<file path="src/rtl/alu_collect_pkg.sv">
// Shared definitions for the ALU result collector.
//   DATA_W_DEF / DEPTH_DEF / SUM_W_DEF : default widths and FIFO depth
//   entry_t                            : queued entry layout {op, ovf, data}
//   SUM_MAX / SUM_MIN                  : running-sum clamp limits at SUM_W_DEF
//   OP_ADD / OP_SUB                    : ALU operator encodings
package alu_collect_pkg;

  localparam int DATA_W_DEF = 4;
  localparam int DEPTH_DEF  = 4;
  localparam int SUM_W_DEF  = 8;

  typedef struct packed {
    logic                  op;
    logic                  ovf;
    logic [DATA_W_DEF-1:0] data;
  } entry_t;

  localparam logic signed [SUM_W_DEF-1:0] SUM_MAX = {1'b0, {(SUM_W_DEF-1){1'b1}}};
  localparam logic signed [SUM_W_DEF-1:0] SUM_MIN = {1'b1, {(SUM_W_DEF-1){1'b0}}};

  localparam logic OP_ADD = 1'b0;
  localparam logic OP_SUB = 1'b1;

endpackage

</file>
<file path="src/rtl/alu_sat_acc.sv">
// Saturating signed accumulator.
//   clk, rst_n  : clock, synchronous active-low reset
//   clear_i     : restart from zero (an add in the same cycle lands on zero)
//   add_en_i    : add sign-extended addend_i this cycle
//   addend_i    : two's complement addend, DATA_W bits
//   sum_o       : signed running sum, SUM_W bits
//   sat_o       : a clamp has happened since the last clear/reset
module alu_sat_acc
  import alu_collect_pkg::*;
#(
  parameter int DATA_W = DATA_W_DEF,
  parameter int SUM_W  = SUM_W_DEF
) (
  input  logic              clk,
  input  logic              rst_n,
  input  logic              clear_i,
  input  logic              add_en_i,
  input  logic [DATA_W-1:0] addend_i,
  output logic [SUM_W-1:0]  sum_o,
  output logic              sat_o
);

  // One guard bit is enough: |sum| + |addend| never exceeds 2^SUM_W.
  localparam logic signed [SUM_W:0] MAX_W = {2'b00, {(SUM_W-1){1'b1}}};
  localparam logic signed [SUM_W:0] MIN_W = {2'b11, {(SUM_W-1){1'b0}}};

  logic [SUM_W-1:0]        sum_q, sum_d;
  logic                    sat_q, sat_d;
  logic signed [SUM_W:0]   base_w;
  logic signed [SUM_W:0]   addend_w;
  logic signed [SUM_W:0]   total_w;

  assign base_w   = clear_i ? '0 : {sum_q[SUM_W-1], sum_q};
  assign addend_w = {{(SUM_W+1-DATA_W){addend_i[DATA_W-1]}}, addend_i};
  assign total_w  = base_w + addend_w;

  always_comb begin
    sum_d = base_w[SUM_W-1:0];
    sat_d = clear_i ? 1'b0 : sat_q;
    if (add_en_i) begin
      if (total_w > MAX_W) begin
        sum_d = MAX_W[SUM_W-1:0];
        sat_d = 1'b1;
      end else if (total_w < MIN_W) begin
        sum_d = MIN_W[SUM_W-1:0];
        sat_d = 1'b1;
      end else begin
        sum_d = total_w[SUM_W-1:0];
      end
    end
  end

  always_ff @(posedge clk) begin
    if (!rst_n) begin
      sum_q <= '0;
      sat_q <= 1'b0;
    end else begin
      sum_q <= sum_d;
      sat_q <= sat_d;
    end
  end

  assign sum_o = sum_q;
  assign sat_o = sat_q;

endmodule

</file>
<file path="src/rtl/alu_result_collector.sv">
// Collects 4-bit add/sub ALU results into a first-word-fall-through FIFO
// drained over valid/ready, and keeps a saturating running sum plus a
// sticky overflow flag.
//   clk, rst_n                     : clock, synchronous active-low reset
//   in_valid/in_ready, in_s/in_ovf/in_op : ALU result push side
//   out_valid/out_ready, out_data/out_ovf/out_op : head entry pop side
//   count                          : FIFO occupancy
//   clear                          : zero sum, sum_sat, sticky_ovf (FIFO kept)
//   sum, sum_sat, sticky_ovf       : running statistics
// Optional macro COLLECT_OPCOUNT_EN adds add_cnt/sub_cnt, saturating
// per-operator push counters.
module alu_result_collector
  import alu_collect_pkg::*;
#(
  parameter int DATA_W = DATA_W_DEF,
  parameter int DEPTH  = DEPTH_DEF,
  parameter int SUM_W  = SUM_W_DEF
) (
  input  logic                   clk,
  input  logic                   rst_n,
  input  logic                   in_valid,
  output logic                   in_ready,
  input  logic [DATA_W-1:0]      in_s,
  input  logic                   in_ovf,
  input  logic                   in_op,
  output logic                   out_valid,
  input  logic                   out_ready,
  output logic [DATA_W-1:0]      out_data,
  output logic                   out_ovf,
  output logic                   out_op,
  output logic [$clog2(DEPTH):0] count,
  input  logic                   clear,
  output logic [SUM_W-1:0]       sum,
  output logic                   sum_sat,
`ifdef COLLECT_OPCOUNT_EN
  output logic [7:0]             add_cnt,
  output logic [7:0]             sub_cnt,
`endif
  output logic                   sticky_ovf
);

  localparam int PTR_W = $clog2(DEPTH);
  localparam int CNT_W = PTR_W + 1;
  localparam int ENT_W = DATA_W + 2;
  localparam logic [CNT_W-1:0] FULL_CNT = CNT_W'(DEPTH);

  logic [ENT_W-1:0] mem_q [DEPTH];
  logic [PTR_W-1:0] wr_ptr_q, wr_ptr_d;
  logic [PTR_W-1:0] rd_ptr_q, rd_ptr_d;
  logic [CNT_W-1:0] count_q, count_d;
  logic             sticky_q, sticky_d;
  logic             push, pop;
  logic [ENT_W-1:0] head;

  // Ready depends only on stored occupancy, so a full FIFO refuses a push
  // even when the sink pops in the same cycle.
  assign in_ready  = (count_q < FULL_CNT);
  assign out_valid = (count_q != '0);
  assign push      = in_valid & in_ready;
  assign pop       = out_valid & out_ready;

  assign head = out_valid ? mem_q[rd_ptr_q] : '0;
  assign {out_op, out_ovf, out_data} = head;
  assign count = count_q;

  // Pointers are PTR_W wide, so DEPTH being a power of two makes wrap free.
  always_comb begin
    wr_ptr_d = wr_ptr_q;
    rd_ptr_d = rd_ptr_q;
    count_d  = count_q;
    if (push) wr_ptr_d = wr_ptr_q + PTR_W'(1);
    if (pop)  rd_ptr_d = rd_ptr_q + PTR_W'(1);
    unique case ({push, pop})
      2'b10:   count_d = count_q + CNT_W'(1);
      2'b01:   count_d = count_q - CNT_W'(1);
      default: count_d = count_q;
    endcase
  end

  always_comb begin
    sticky_d = clear ? 1'b0 : sticky_q;
    if (push && in_ovf) sticky_d = 1'b1;
  end

  always_ff @(posedge clk) begin
    if (!rst_n) begin
      wr_ptr_q <= '0;
      rd_ptr_q <= '0;
      count_q  <= '0;
      sticky_q <= 1'b0;
    end else begin
      wr_ptr_q <= wr_ptr_d;
      rd_ptr_q <= rd_ptr_d;
      count_q  <= count_d;
      sticky_q <= sticky_d;
    end
  end

  // Storage needs no reset: entries are only visible while counted.
  always_ff @(posedge clk) begin
    if (push) mem_q[wr_ptr_q] <= {in_op, in_ovf, in_s};
  end

  assign sticky_ovf = sticky_q;

  // Overflowed results are queued but kept out of the sum.
  alu_sat_acc #(
    .DATA_W (DATA_W),
    .SUM_W  (SUM_W)
  ) u_acc (
    .clk      (clk),
    .rst_n    (rst_n),
    .clear_i  (clear),
    .add_en_i (push & ~in_ovf),
    .addend_i (in_s),
    .sum_o    (sum),
    .sat_o    (sum_sat)
  );

`ifdef COLLECT_OPCOUNT_EN
  logic [7:0] add_cnt_q, add_cnt_d;
  logic [7:0] sub_cnt_q, sub_cnt_d;

  always_comb begin
    add_cnt_d = clear ? 8'd0 : add_cnt_q;
    sub_cnt_d = clear ? 8'd0 : sub_cnt_q;
    if (push) begin
      if (in_op == OP_SUB) begin
        if (sub_cnt_d != 8'hFF) sub_cnt_d = sub_cnt_d + 8'd1;
      end else begin
        if (add_cnt_d != 8'hFF) add_cnt_d = add_cnt_d + 8'd1;
      end
    end
  end

  always_ff @(posedge clk) begin
    if (!rst_n) begin
      add_cnt_q <= 8'd0;
      sub_cnt_q <= 8'd0;
    end else begin
      add_cnt_q <= add_cnt_d;
      sub_cnt_q <= sub_cnt_d;
    end
  end

  assign add_cnt = add_cnt_q;
  assign sub_cnt = sub_cnt_q;
`endif

endmodule
</file>
<file path="config.mk">
export PLATFORM = ihp-sg13g2
export DESIGN_NAME = alu_result_collector
export DESIGN_NICKNAME = d
export VERILOG_FILES = /design/src/rtl/alu_collect_pkg.sv /design/src/rtl/alu_sat_acc.sv /design/src/rtl/alu_result_collector.sv
export SDC_FILE = /design/constraint.sdc
export NUM_CORES = 1
export LEC_CHECK = 0
export ABC_CLOCK_PERIOD_IN_PS = 3320
export BUFFER_PORTS_ARGS = -buffer_cell sg13g2_buf_2
export CORE_MARGIN = 20
export CORE_UTILIZATION = 25
export DETAILED_ROUTE_END_ITERATION = 12
export GPL_ROUTABILITY_DRIVEN = 1
export RECOVER_POWER = 25
export SKIP_CTS_REPAIR_TIMING = 1
export SLEW_MARGIN = 20
export SYNTH_ARGS = -nofsm -noshare
export SYNTH_HDL_FRONTEND = slang
export SYNTH_SLANG_ARGS = --single-unit
</file>
<file path="constraint.sdc">
create_clock -name clk -period 3.32 [get_ports clk]
set_input_delay 0.332 -clock clk [delete_from_list [all_inputs] [get_ports clk]]
set_output_delay 0.332 -clock clk [all_outputs]
set_load 0.05 [all_outputs]
</file>
Word level (Yosys, flattened, before mapping). Memories as Yosys holds them, arrays and structs flattened. A register that Yosys moved wholly into a read port is not among the register bits. Index checks and enable logic that the tools add are counted.

Register bits after elaboration: 17. Memories: 1. Word-level logic and storage cells: 41. Output and inout bits: 21. Memory bits (writable): 24.

Memories: mem_q (words 4, width 6, read ports 1, clocked after memory_dff 1, write ports 1, RTL line alu_result_collector.sv:47) `logic [ENT_W-1:0] mem_q [DEPTH];`.

Muxes and demuxes: 16. Reductions and logical operators: 4. $lt $le $gt $ge: 3. Bitwise gates (word level): 4. Add/subtract/negate cells: 5. Equal/unequal tests: 2.

Operators by type and width (count): $mux 8 (3); $add 9x4->9 (1); $gt 9x8->1 const B (1); $lt 9x8->1 const B (1); $mux 9 (1); $mux 1 (8); $mux 6 (1); $pmux 3 s2 (1); $add 2x1->2 const B (2); $mux 2 (2); $reduce_bool 2->1 (2); $add 3x1->3 const B (1); $and 1x1->1 (3); $lt 3x3->1 const B (1); $reduce_bool 3->1 (1); $sub 3x1->3 const B (1); $eq 2x1->1 const B (1); $eq 2x2->1 const B (1); $logic_and 1x1->1 (1); $not 1->1 (1).

Longest topological paths before layout. Gate-level depths: netlist of run 1.

Depth in word-level cells: 6. Mapped depth: 7.

Modules after synthesis. A second synthesis of run 1 with hierarchy kept.

Cell total of the unflattened synthesis: 221. Area, all modules: 4327.2 µm².

By module, submodules not included: alu_result_collector (sequential area each 1665.6 µm², cells each 119, area each 2884.8 µm², times used 1); alu_sat_acc (sequential area each 440.9 µm², cells each 102, area each 1442.4 µm², times used 1).

Least setup slack after synthesis of run 1. OpenSTA, ideal clock, no wires.

Path kind: register to output. From: register count_q[0] (netlist: count[0]). To: output port out_data[0]. Required time: 2.988 ns. Buffers on the path: 1. Setup slack: 1.936 ns. Stages on the path, launching flop included: 4. Arrival: 1.052 ns. Cell sequence: dfrbpq_1 or3_1 buf_1 and2_1.

Word-level cells in the longest chain between the ends: 2.

Ends and longest elaborated chain: start: declaration (RTL line alu_result_collector.sv:50) `logic [CNT_W-1:0] count_q, count_d;`; start signal: assignment (RTL line alu_result_collector.sv:94) `count_q <= count_d;`; $reduce_bool 3->1 (RTL line alu_result_collector.sv:58) `assign out_valid = (count_q != '0);`; net out_valid (RTL line alu_result_collector.sv:26) `output logic out_valid,`; $mux 6 (RTL line alu_result_collector.sv:62) `assign head = out_valid ? mem_q[rd_ptr_q] : '0;`; end: declaration (RTL line alu_result_collector.sv:28) `output logic [DATA_W-1:0] out_data,`.

The timed path passes the listed nets, and every way through them passes these cells.

==> summary.md, run 1 <==
| Metric | Value |
|---|---|
| Ranking of synthesized cells by area | dfrbpq_1, mux2_1, mux4_1 |
| Status | completed |
| DR iter-0 viols | 89 |
| Die height | 172 um |
| Final Skew | 0.00495 ns |
| Crit path max fanout | 6 |
| Crit path max-delay family | flip-flops |
| N_taps | 0 |
| DRT Pass-1 Iters | 4 |
| Pins over their fanout limit | 0 |
| Endpoint class of the critical path | output port |
| DP Cell Count | 311 |
| Overflow after GRT | 0 |
| Leading area contributor after synthesis | dfrbpq_1 |
| Crit-path cells | mux4_1 > and2_1 > buf_2 |
| Final Hold Fails | 0 |
| Power Density | 260 nW/um^2 |
| Core Region | 16800 sq um |
| Synth Instances | 239 |
| Clk slew on worst S/H paths | 0.05 ns |
| ANT nets after route | 0 |
| Vias in the first global route | 2012 |
| CTS Buf Count | 9 |
| Hold depth | 2 |
| Yosys Warn Count | 1 |
| Synthesized area | 4320 sq um |
| All-Layer GR Usage | 3.94% |
| WP buf/inv | 1 |
| DR vias/cell | 5.88 |
| P&R area growth vs syn | 15.8% |
| H-Tree Level Count | 3 |
| Critical Path Max Stage Delay | 0.39 ns |
| Relative slew slack | 76.2% |
| Register bit count reported by yosys | 43 |
| Initial core utilization | 25.7% |
| Final TNS setup | 0 ns |
| Grt Metal4 use | 0% |
| Average size of a mapped cell | 18.1 sq um |
| CP Data Required Time | 2.99 ns |
| GRT Max-Usage Layer | Metal2 |
| Commonest non-fill, non-tap cells in the layout | dfrbpq_1, tiehi, buf_2 |
| Metal2 GRT Util | 9.06% |
| Worst Setup Start Kind | flip-flop |
| Initial antenna violation count | 0 |
| Min Clock Period, post-route | 1.50 ns |
| Sequential fraction of the synthesis area | 48.7% |
| Final Max Slew Viols | 0 |
| Top-area cell type share of the netlist area | 48.7% |
| Fin util | 29.7% |
| Clock sink total | 43 |
| Register area | 2110 sq um |
| FP Rows | 34 |
| Buffers on Ports | 31 |
| Tcrit/Tclk final | 45.2% |
| Footprint of the multi-input gates | 2050 sq um |
| Non-Filler Instances | 325 |
| CP Depth | 3 |
| Width of the die | 172 um |
| HP Class | reg -> reg |
| Worst-margin pin slew | 0.597 ns |
| Drt total wl | 8350 um |
| Max VDD drop | 0.00148 V |
| HPWL Detailed | 6490 um |
| Final setup vio count | 0 |
| Total number of vias | 1912 |
| Post-Layout Inst Area | 5010 sq um |
| Drt wl/cell | 25.7 um |
| Largest net degree at the start of global routing | 9 |
| Die area | 29400 sq um |
| Leak | 755 nW |
| Fin nets | 333 |
| Max_cap viols | 0 |
| Gp weighted congestion | 0.503 |
| Antenna Cells | 0 |
| Placed cell area | 4870 sq um |
| Clock buffer depth | 2 |
| RSZ-0062 raised after global routing | false |
| First-pass GRT wire length | 12700 um |
| CP Class | reg -> out |
| Power consumption | 1.30 mW |
| Share of cells above drive strength 1 | 11.1% |
| CTS tree | built |
| CTS root buf | buf_4 |
| Top Ports | 32 |
| Skew-Pair Late Insertion Delay | 0.23 ns |
| Netlist cell types | 30 |
| Worst Path Arrival | 1.17 ns |
| Worst r2r path cells | 4 |
| Layout fillers | 1147 |
| Grt Metal3 use | 6.92% |
| Fmax | 666 MHz |
| Slowest cell on crit path | dfrbpq_1 |
| DRC viols | 0 |
Yosys cell counts:
master	n
nor2_1	16
buf_1	10
nand3b_1	5
mux2_2	4
tiehi	1
xor2_1	3
a221oi_1	5
a22oi_1	5
or3_1	1
and3_1	1
nand2b_1	12
xnor2_1	4
nor4_1	2
mux2_1	19
nor2_2	1
and4_1	1
or2_1	1
nand2_1	17
dfrbpq_1	43
o21ai_1	14
a21oi_1	20
nand3_1	9
buf_8	2
mux4_1	6
and2_1	11
nor3_1	10
a21o_1	2
inv_1	6
nor2b_1	7
nor2b_2	1
final timing paths:
kind / from / to / slack [ns]
min reg2reg: mem_q[2][1] / mem_q[2][1] / 0.29
min: mem_q[2][1] / mem_q[2][1] / 0.29
max: flip-flop / out_data[2] / 1.82
max reg2reg: count[2] / mem_q[1][0] / 1.85
per-layer routing:
| layer | part of all wire (%) | wire, um |
|---|---|---|
| Metal5 | 0 | 0 |
| Metal3 | 50 | 4190 |
| Metal2 | 48 | 4020 |
| Metal4 | 1.6 | 137 |
report_power, final:
group | switching (mW) | internal, mW
Combinational | 0.0964 | 0.101
Sequential | 0.0418 | 0.835
Clock | 0.124 | 0.104
Total | 0.262 | 1.04
flip-flops by register name, indices dropped and copies added (netlist names), named ones only:
signal       flops
wr_ptr_q         2
rd_ptr_q         2
u_acc.sum_o      8
sticky_ovf       1
count            3
u_acc.sat_o      1
mem_q           24
final cells by class:
class	instances	area share, %
tie	43	6.23
clock inverter	5	0.543
timing repair buffer	42	6.88
clock buffer	9	2.61
multi-input combinational	177	41.0
inverter	6	0.652
sequential	43	42.1
tightest hold or removal path: stages (launching register included):
cell,delay (ns)
dfrbpq_1,0.18
nand2_1,0.04
o21ai_1,0.04
logic make-up (layout without fill, tap and decap cells):
logic type | after synthesis | count (layout) | synth area share, %
mux | 29 | 29 | 15.1
xor+xnor | 7 | 7 | 2.35
other cells | 1 | 43 | 0.168
compound gates | 46 | 46 | 10.7
simple gates | 95 | 95 | 19.5
buf+inv | 18 | 62 | 3.53
flops | 43 | 43 | 48.7
through the flow:
step / hold slack [ns] / setup WS, ns
global placement: 0.274 / 1.74
CTS: 0.290 / 1.80
finish: 0.290 / 1.82
floorplan: 0.262 / 1.94
global route: 0.298 / 1.74
detailed placement: 0.278 / 1.77
Power figures use the tool's default switching activity.
==> run 2: changes to the inputs <==
- ABC_CLOCK_PERIOD_IN_PS: 3320 -> 1200
- clock period: 3.32 -> 1.2 ns (I/O delays scaled with it)
==> run 2 against run 1 <==
  * Via count grew 6.2%
  * Sequential share of layout area shrank 1.8 points
  * Clock power grew to 2.9 times the previous value
  * Sequential cell count is the same
  * Critical path type is now reg -> reg
  * Critical endpoint is now u_acc.sum_o[3]
  * Largest power group unchanged
==> summary.md, run 2 (same netlist as run 1, synthesis figures left out) <==
| Metric | Value |
|---|---|
| Status | completed |
| Relative slew slack | 90.0% |
| Power Density | 695 nW/um^2 |
| CP Class | reg -> reg |
| RSZ-0062 raised after global routing | true |
| Antenna Cells | 0 |
| ANT nets after route | 0 |
| Buffers on Ports | 31 |
| CP endpoint | u_acc.sum_o[3] |
| DRT Pass-1 Iters | 4 |
| Slowest cell on crit path | dfrbpq_2 |
| FP Rows | 34 |
| Final Skew | 0.00801 ns |
| Minimum hold slack | 0.101 ns |
| Fin nets | 358 |
| Crit path launch | u_acc.sum_o[0] |
| Worst Path Arrival | 1.29 ns |
| Final setup vio count | 0 |
| CTS Buf Count | 9 |
| Drt wl/cell | 24.9 um |
| Pins over their fanout limit | 0 |
| Clock sink total | 43 |
| CTS root buf | buf_4 |
| Initial antenna violation count | 0 |
| Max VDD drop | 0.00492 V |
| Overflow after GRT | 0 |
| CP Depth | 7 |
| PnR worst setup slack | 0.00895 ns |
| DP Worst Slack | 0.0153 ns |
| Tcrit/Tclk final | 99.3% |
| Number of flip-flops in the largest register | 24 |
| Commonest non-fill, non-tap cells in the layout | tiehi, buf_1, dfrbpq_1 |
| Most common cell after layout, fill and taps aside | tiehi |
| HPWL Detailed | 6780 um |
| Core Region | 16800 sq um |
| Reg2Reg Capture Point | u_acc.sum_o[3] |
| Leak | 743 nW |
| Max_cap viols | 0 |
| Clock buffer depth | 2 |
| Top Ports | 32 |
| Worst r2r path cells | 7 |
| Crit path max-delay family | compound AO/OA/AOI/OAI gates |
| Largest net degree at the start of global routing | 9 |
| Width of the die | 172 um |
| CP Data Required Time | 1.30 ns |
| DR vias/cell | 5.77 |
| Hold_sp | rst_n |
| Worst-margin pin slew | 0.251 ns |
| WP buf/inv | 1 |
| DR iter-0 viols | 130 |
| P&R area growth vs syn | 21.6% |
| Clk slew on worst S/H paths | 0.05 ns |
| Power consumption | 3.66 mW |
| Final Max Slew Viols | 0 |
| Worst reg2reg startpoint | u_acc.sum_o[0] |
| Min Clock Period, post-route | 1.19 ns |
| Largest Register | mem_q |
| Die height | 172 um |
| CTS tree | built |
| Vias in the first global route | 2116 |
| DRC viols | 0 |
| Skew-Pair Late Insertion Delay | 0.23 ns |
| Share of cells above drive strength 1 | 14.8% |
| First-pass GRT wire length | 13500 um |
| Die area | 29400 sq um |
| N_taps | 0 |
| Endpoint class of the critical path | flip-flop |
| Post-Layout Inst Area | 5260 sq um |
| Final Hold Fails | 0 |
| Worst Setup Start Kind | flip-flop |
| Gp weighted congestion | 0.496 |
| Drt total wl | 8770 um |
| HP Class | in -> reg |
| Initial core utilization | 25.7% |
| Crit-path cells | a21oi_1 > a221oi_1 > buf_2 > nor3_1 > and2_1 > nor3_1 > a221oi_1 |
| Fmax | 840 MHz |
| Critical Path Max Stage Delay | 0.21 ns |
| All-Layer GR Usage | 4.16% |
| Worst R2R Setup Slack | 0.009 ns |
| Crit path max fanout | 5 |
| H-Tree Level Count | 3 |
| Total number of vias | 2030 |
| Placed cell area | 5020 sq um |
run 2: changes by cell type in the layout (fill, tap and decap cells not counted), sizes merged:
| cell | previous run | this run |
|---|---|---|
| buf | 51 | 78 |
run 2: worst register-to-register path, stage delays in order, from the launching register on:
cell and delay, ns:
dfrbpq_2 0.21, a21oi_1 0.12, a221oi_1 0.11, buf_2 0.12
nor3_1 0.18, and2_1 0.14, nor3_1 0.04, a221oi_1 0.13
run 2: metal layers:
layer,routed length [um],vias up,track usage (%)
Metal1,-,1065,-
Metal2,4590,918,10.5
Metal3,3890,47,6.57
Metal4,277,0,0
Metal5,0,-,0
run 2: how the worst min path moves through the flow:
stage                          end  cells past startpoint
floorplan                flip-flop                      1
global placement       mem_q[2][1]                      2
detailed placement     mem_q[2][1]                      2
CTS                 u_acc.sum_o[7]                      2
global route           mem_q[3][5]                      2
finish                 rd_ptr_q[0]                      2
run 2: final cells by class:
class	instances	area [sq um]
Inverter	6	32.7
Multi-Input combinational cell	177	2070
Clock inverter	5	27.2
Timing Repair Buffer	67	553
Tie cell	43	312
Fill cell	1124	11600
Clock buffer	11	145
Sequential cell	43	2120
run 2: metrics by stage:
step                      setup TNS [ns]  utilization, %  std cells
final                                  0            31.2        352
after global routing              -0.160            31.2        352
after CTS                         -0.285            30.8        345
after detailed placement               0            29.8        329
after global placement                 0            29.8        329
after floorplan                  -0.0924               -        281
run 2: report_power, final:
part	switching (mW)	internal, mW	total (mW)
combinational	0.281	0.296	0.577
sequential	0.111	2.31	2.42
clock	0.348	0.307	0.656
==> run 3: changes to the inputs <==
- SETUP_SLACK_MARGIN: unset -> 0.4
- SKIP_LAST_GASP: unset -> 1
- SLEW_MARGIN: 20 -> unset
==> run 3 against run 2 <==
  * The run now ends with negative setup slack unresolved
  * Global-route usage decreased by 0.14 points
  * Via count rose by 1.7%
  * Worst setup slack worse by 0.040 ns
  * Non-clock buffer count increased by 19
  * Critical path depth grew 1
  * Routed wire length is 1.2% higher
  * Count of clock-buffer cells in the layout is 1 lower
  * Total power up 1.7%
==> summary.md, run 3 (same netlist as run 1, synthesis figures left out) <==
| Metric | Value |
|---|---|
| Clock sink total | 43 |
| Failing checks | negative setup slack |
| Metal3 wire length | 4060 um |
| Worst-margin pin slew | 0.234 ns |
| DRT Pass-1 Iters | 4 |
| Share of cells above drive strength 1 | 26.5% |
| CP Class | reg -> reg |
| Cell mode on critical path | nand3_1 |
| Vias in the first global route | 2106 |
| Worst reg2reg startpoint | u_acc.sum_o[1] |
| Slowest cell on crit path | dfrbpq_2 |
| ANT nets after route | 0 |
| Buffers on Ports | 31 |
| Worst R2R Setup Slack | -0.03 ns |
| P&R area growth vs syn | 34.0% |
| Fmax | 812 MHz |
| Relative slew slack | 90.7% |
| N_taps | 0 |
| FP Rows | 34 |
| DR vias/cell | 5.58 |
| Power Density | 642 nW/um^2 |
| Top Ports | 32 |
| Initial core utilization | 25.7% |
| Crit path launch | u_acc.sum_o[1] |
| Final Max Slew Viols | 0 |
| HP Class | in -> reg |
| Die area | 29400 sq um |
| Clock buffer depth | 2 |
| CTS tree | built |
| CTS Buf Count | 9 |
| Most common cell after layout, fill and taps aside | tiehi |
| Hold_sp | rst_n |
| Minimum hold slack | 0.112 ns |
| Fin nets | 377 |
| Antenna Cells | 0 |
| CP Data Required Time | 1.32 ns |
| Clk slew on worst S/H paths | 0.05 ns |
| HPWL Detailed | 6610 um |
| Number of flip-flops in the largest register | 24 |
| Endpoint class of the critical path | flip-flop |
| Initial antenna violation count | 0 |
| Crit path max fanout | 5 |
| Max_cap viols | 0 |
| Final Skew | 0.00678 ns |
| Commonest non-fill, non-tap cells in the layout | tiehi, buf_1, dfrbpq_1 |
| Post-Layout Inst Area | 5790 sq um |
| Placed cell area | 5080 sq um |
| Drt total wl | 8870 um |
| Core Region | 16800 sq um |
| Die height | 172 um |
| Status | finished with violations |
| Worst r2r path cells | 8 |
| DRC viols | 0 |
| Max VDD drop | 0.00711 V |
| RSZ-0062 raised after global routing | true |
| Critical Path Max Stage Delay | 0.20 ns |
| Metal4 wire length | 220 um |
| Gp weighted congestion | 0.494 |
| Tcrit/Tclk final | 103% |
| Final setup vio count | 4 |
| Drt wl/cell | 24.0 um |
| H-Tree Level Count | 3 |
| Leak | 726 nW |
| Worst Path Arrival | 1.35 ns |
| PnR worst setup slack | -0.0308 ns |
| Total number of vias | 2064 |
| Overflow after GRT | 0 |
| Crit-path cells | nand3_1 > buf_1 > a22oi_1 > nand3_1 > buf_2 > buf_4 > a21oi_2 > nand2b_1 |
| Pins over their fanout limit | 0 |
| Largest net degree at the start of global routing | 9 |
| Min Clock Period, post-route | 1.23 ns |
| Hold depth | 2 |
| Worst Setup Start Kind | flip-flop |
| First-pass GRT wire length | 13200 um |
| Largest Register | mem_q |
| Width of the die | 172 um |
| WL Metal2 | 4590 um |
| Final Hold Fails | 0 |
| CTS root buf | buf_4 |
| Reg2Reg Capture Point | u_acc.sum_o[2] |
| DR iter-0 viols | 84 |
| Skew-Pair Late Insertion Delay | 0.23 ns |
| All-Layer GR Usage | 4.01% |
run 3: cell types whose count changed in the layout (fill, tap and decap cells not counted), sizes merged:
cell	before	now
buf	78	96
run 3: worst max-delay path, delay by kind of cell, from the launching register on:
family | cells | cell delay [ns]
compound gates | 2 | 0.22
buf+inv | 3 | 0.34
flops | 1 | 0.20
simple gates | 3 | 0.36
run 3: area by class of cell:
class | instances | area, sq um
Clock inverter | 5 | 27.2
Clock buffer | 10 | 138
Multi-Input combinational cell | 177 | 2160
Sequential cell | 43 | 2120
Tie cell | 43 | 312
Timing Repair Buffer | 86 | 985
Fill cell | 1080 | 11000
Inverter | 6 | 45.4
run 3: layer usage:
| layer | GRT usage [%] | share of wire (%) | vias up |
|---|---|---|---|
| Metal1 | - | - | 1109 |
| Metal2 | 9.20 | 52 | 907 |
| Metal3 | 7.07 | 46 | 48 |
| Metal4 | 0 | 2.5 | 0 |
| Metal5 | 0 | 0 | - |
run 3: metrics by stage:
step / total power [mW] / setup TNS, ns / instances / setup WS, ns / util, %
global placement: 3.01 / 0 / 329 / 0.0393 / 30.2
finish: 3.72 / -0.0593 / 370 / -0.0308 / 34.4
detailed placement: 3.03 / -0.0176 / 329 / -0.0176 / 30.2
global route: 3.86 / -0.451 / 370 / -0.0905 / 34.4
CTS: 3.67 / -0.286 / 344 / -0.0439 / 31.1
floorplan: 2.87 / -0.0837 / 281 / -0.0403 / -
run 3: where the power goes:
part / internal [mW] / switching (mW)
sequential: 2.32 / 0.107
combinational: 0.368 / 0.295
clock: 0.298 / 0.336
total: 2.98 / 0.738
run 3: worst max-delay path by stage:
stage                          end  slack [ns]  depth (start not counted)
finish              u_acc.sum_o[2]       -0.03                          8
global route        u_acc.sum_o[6]       -0.09                          7
CTS                    out_data[1]       -0.04                          4
detailed placement  u_acc.sum_o[3]       -0.02                          8
global placement    u_acc.sum_o[6]        0.04                          6
floorplan           u_acc.sum_o[6]       -0.04                          6
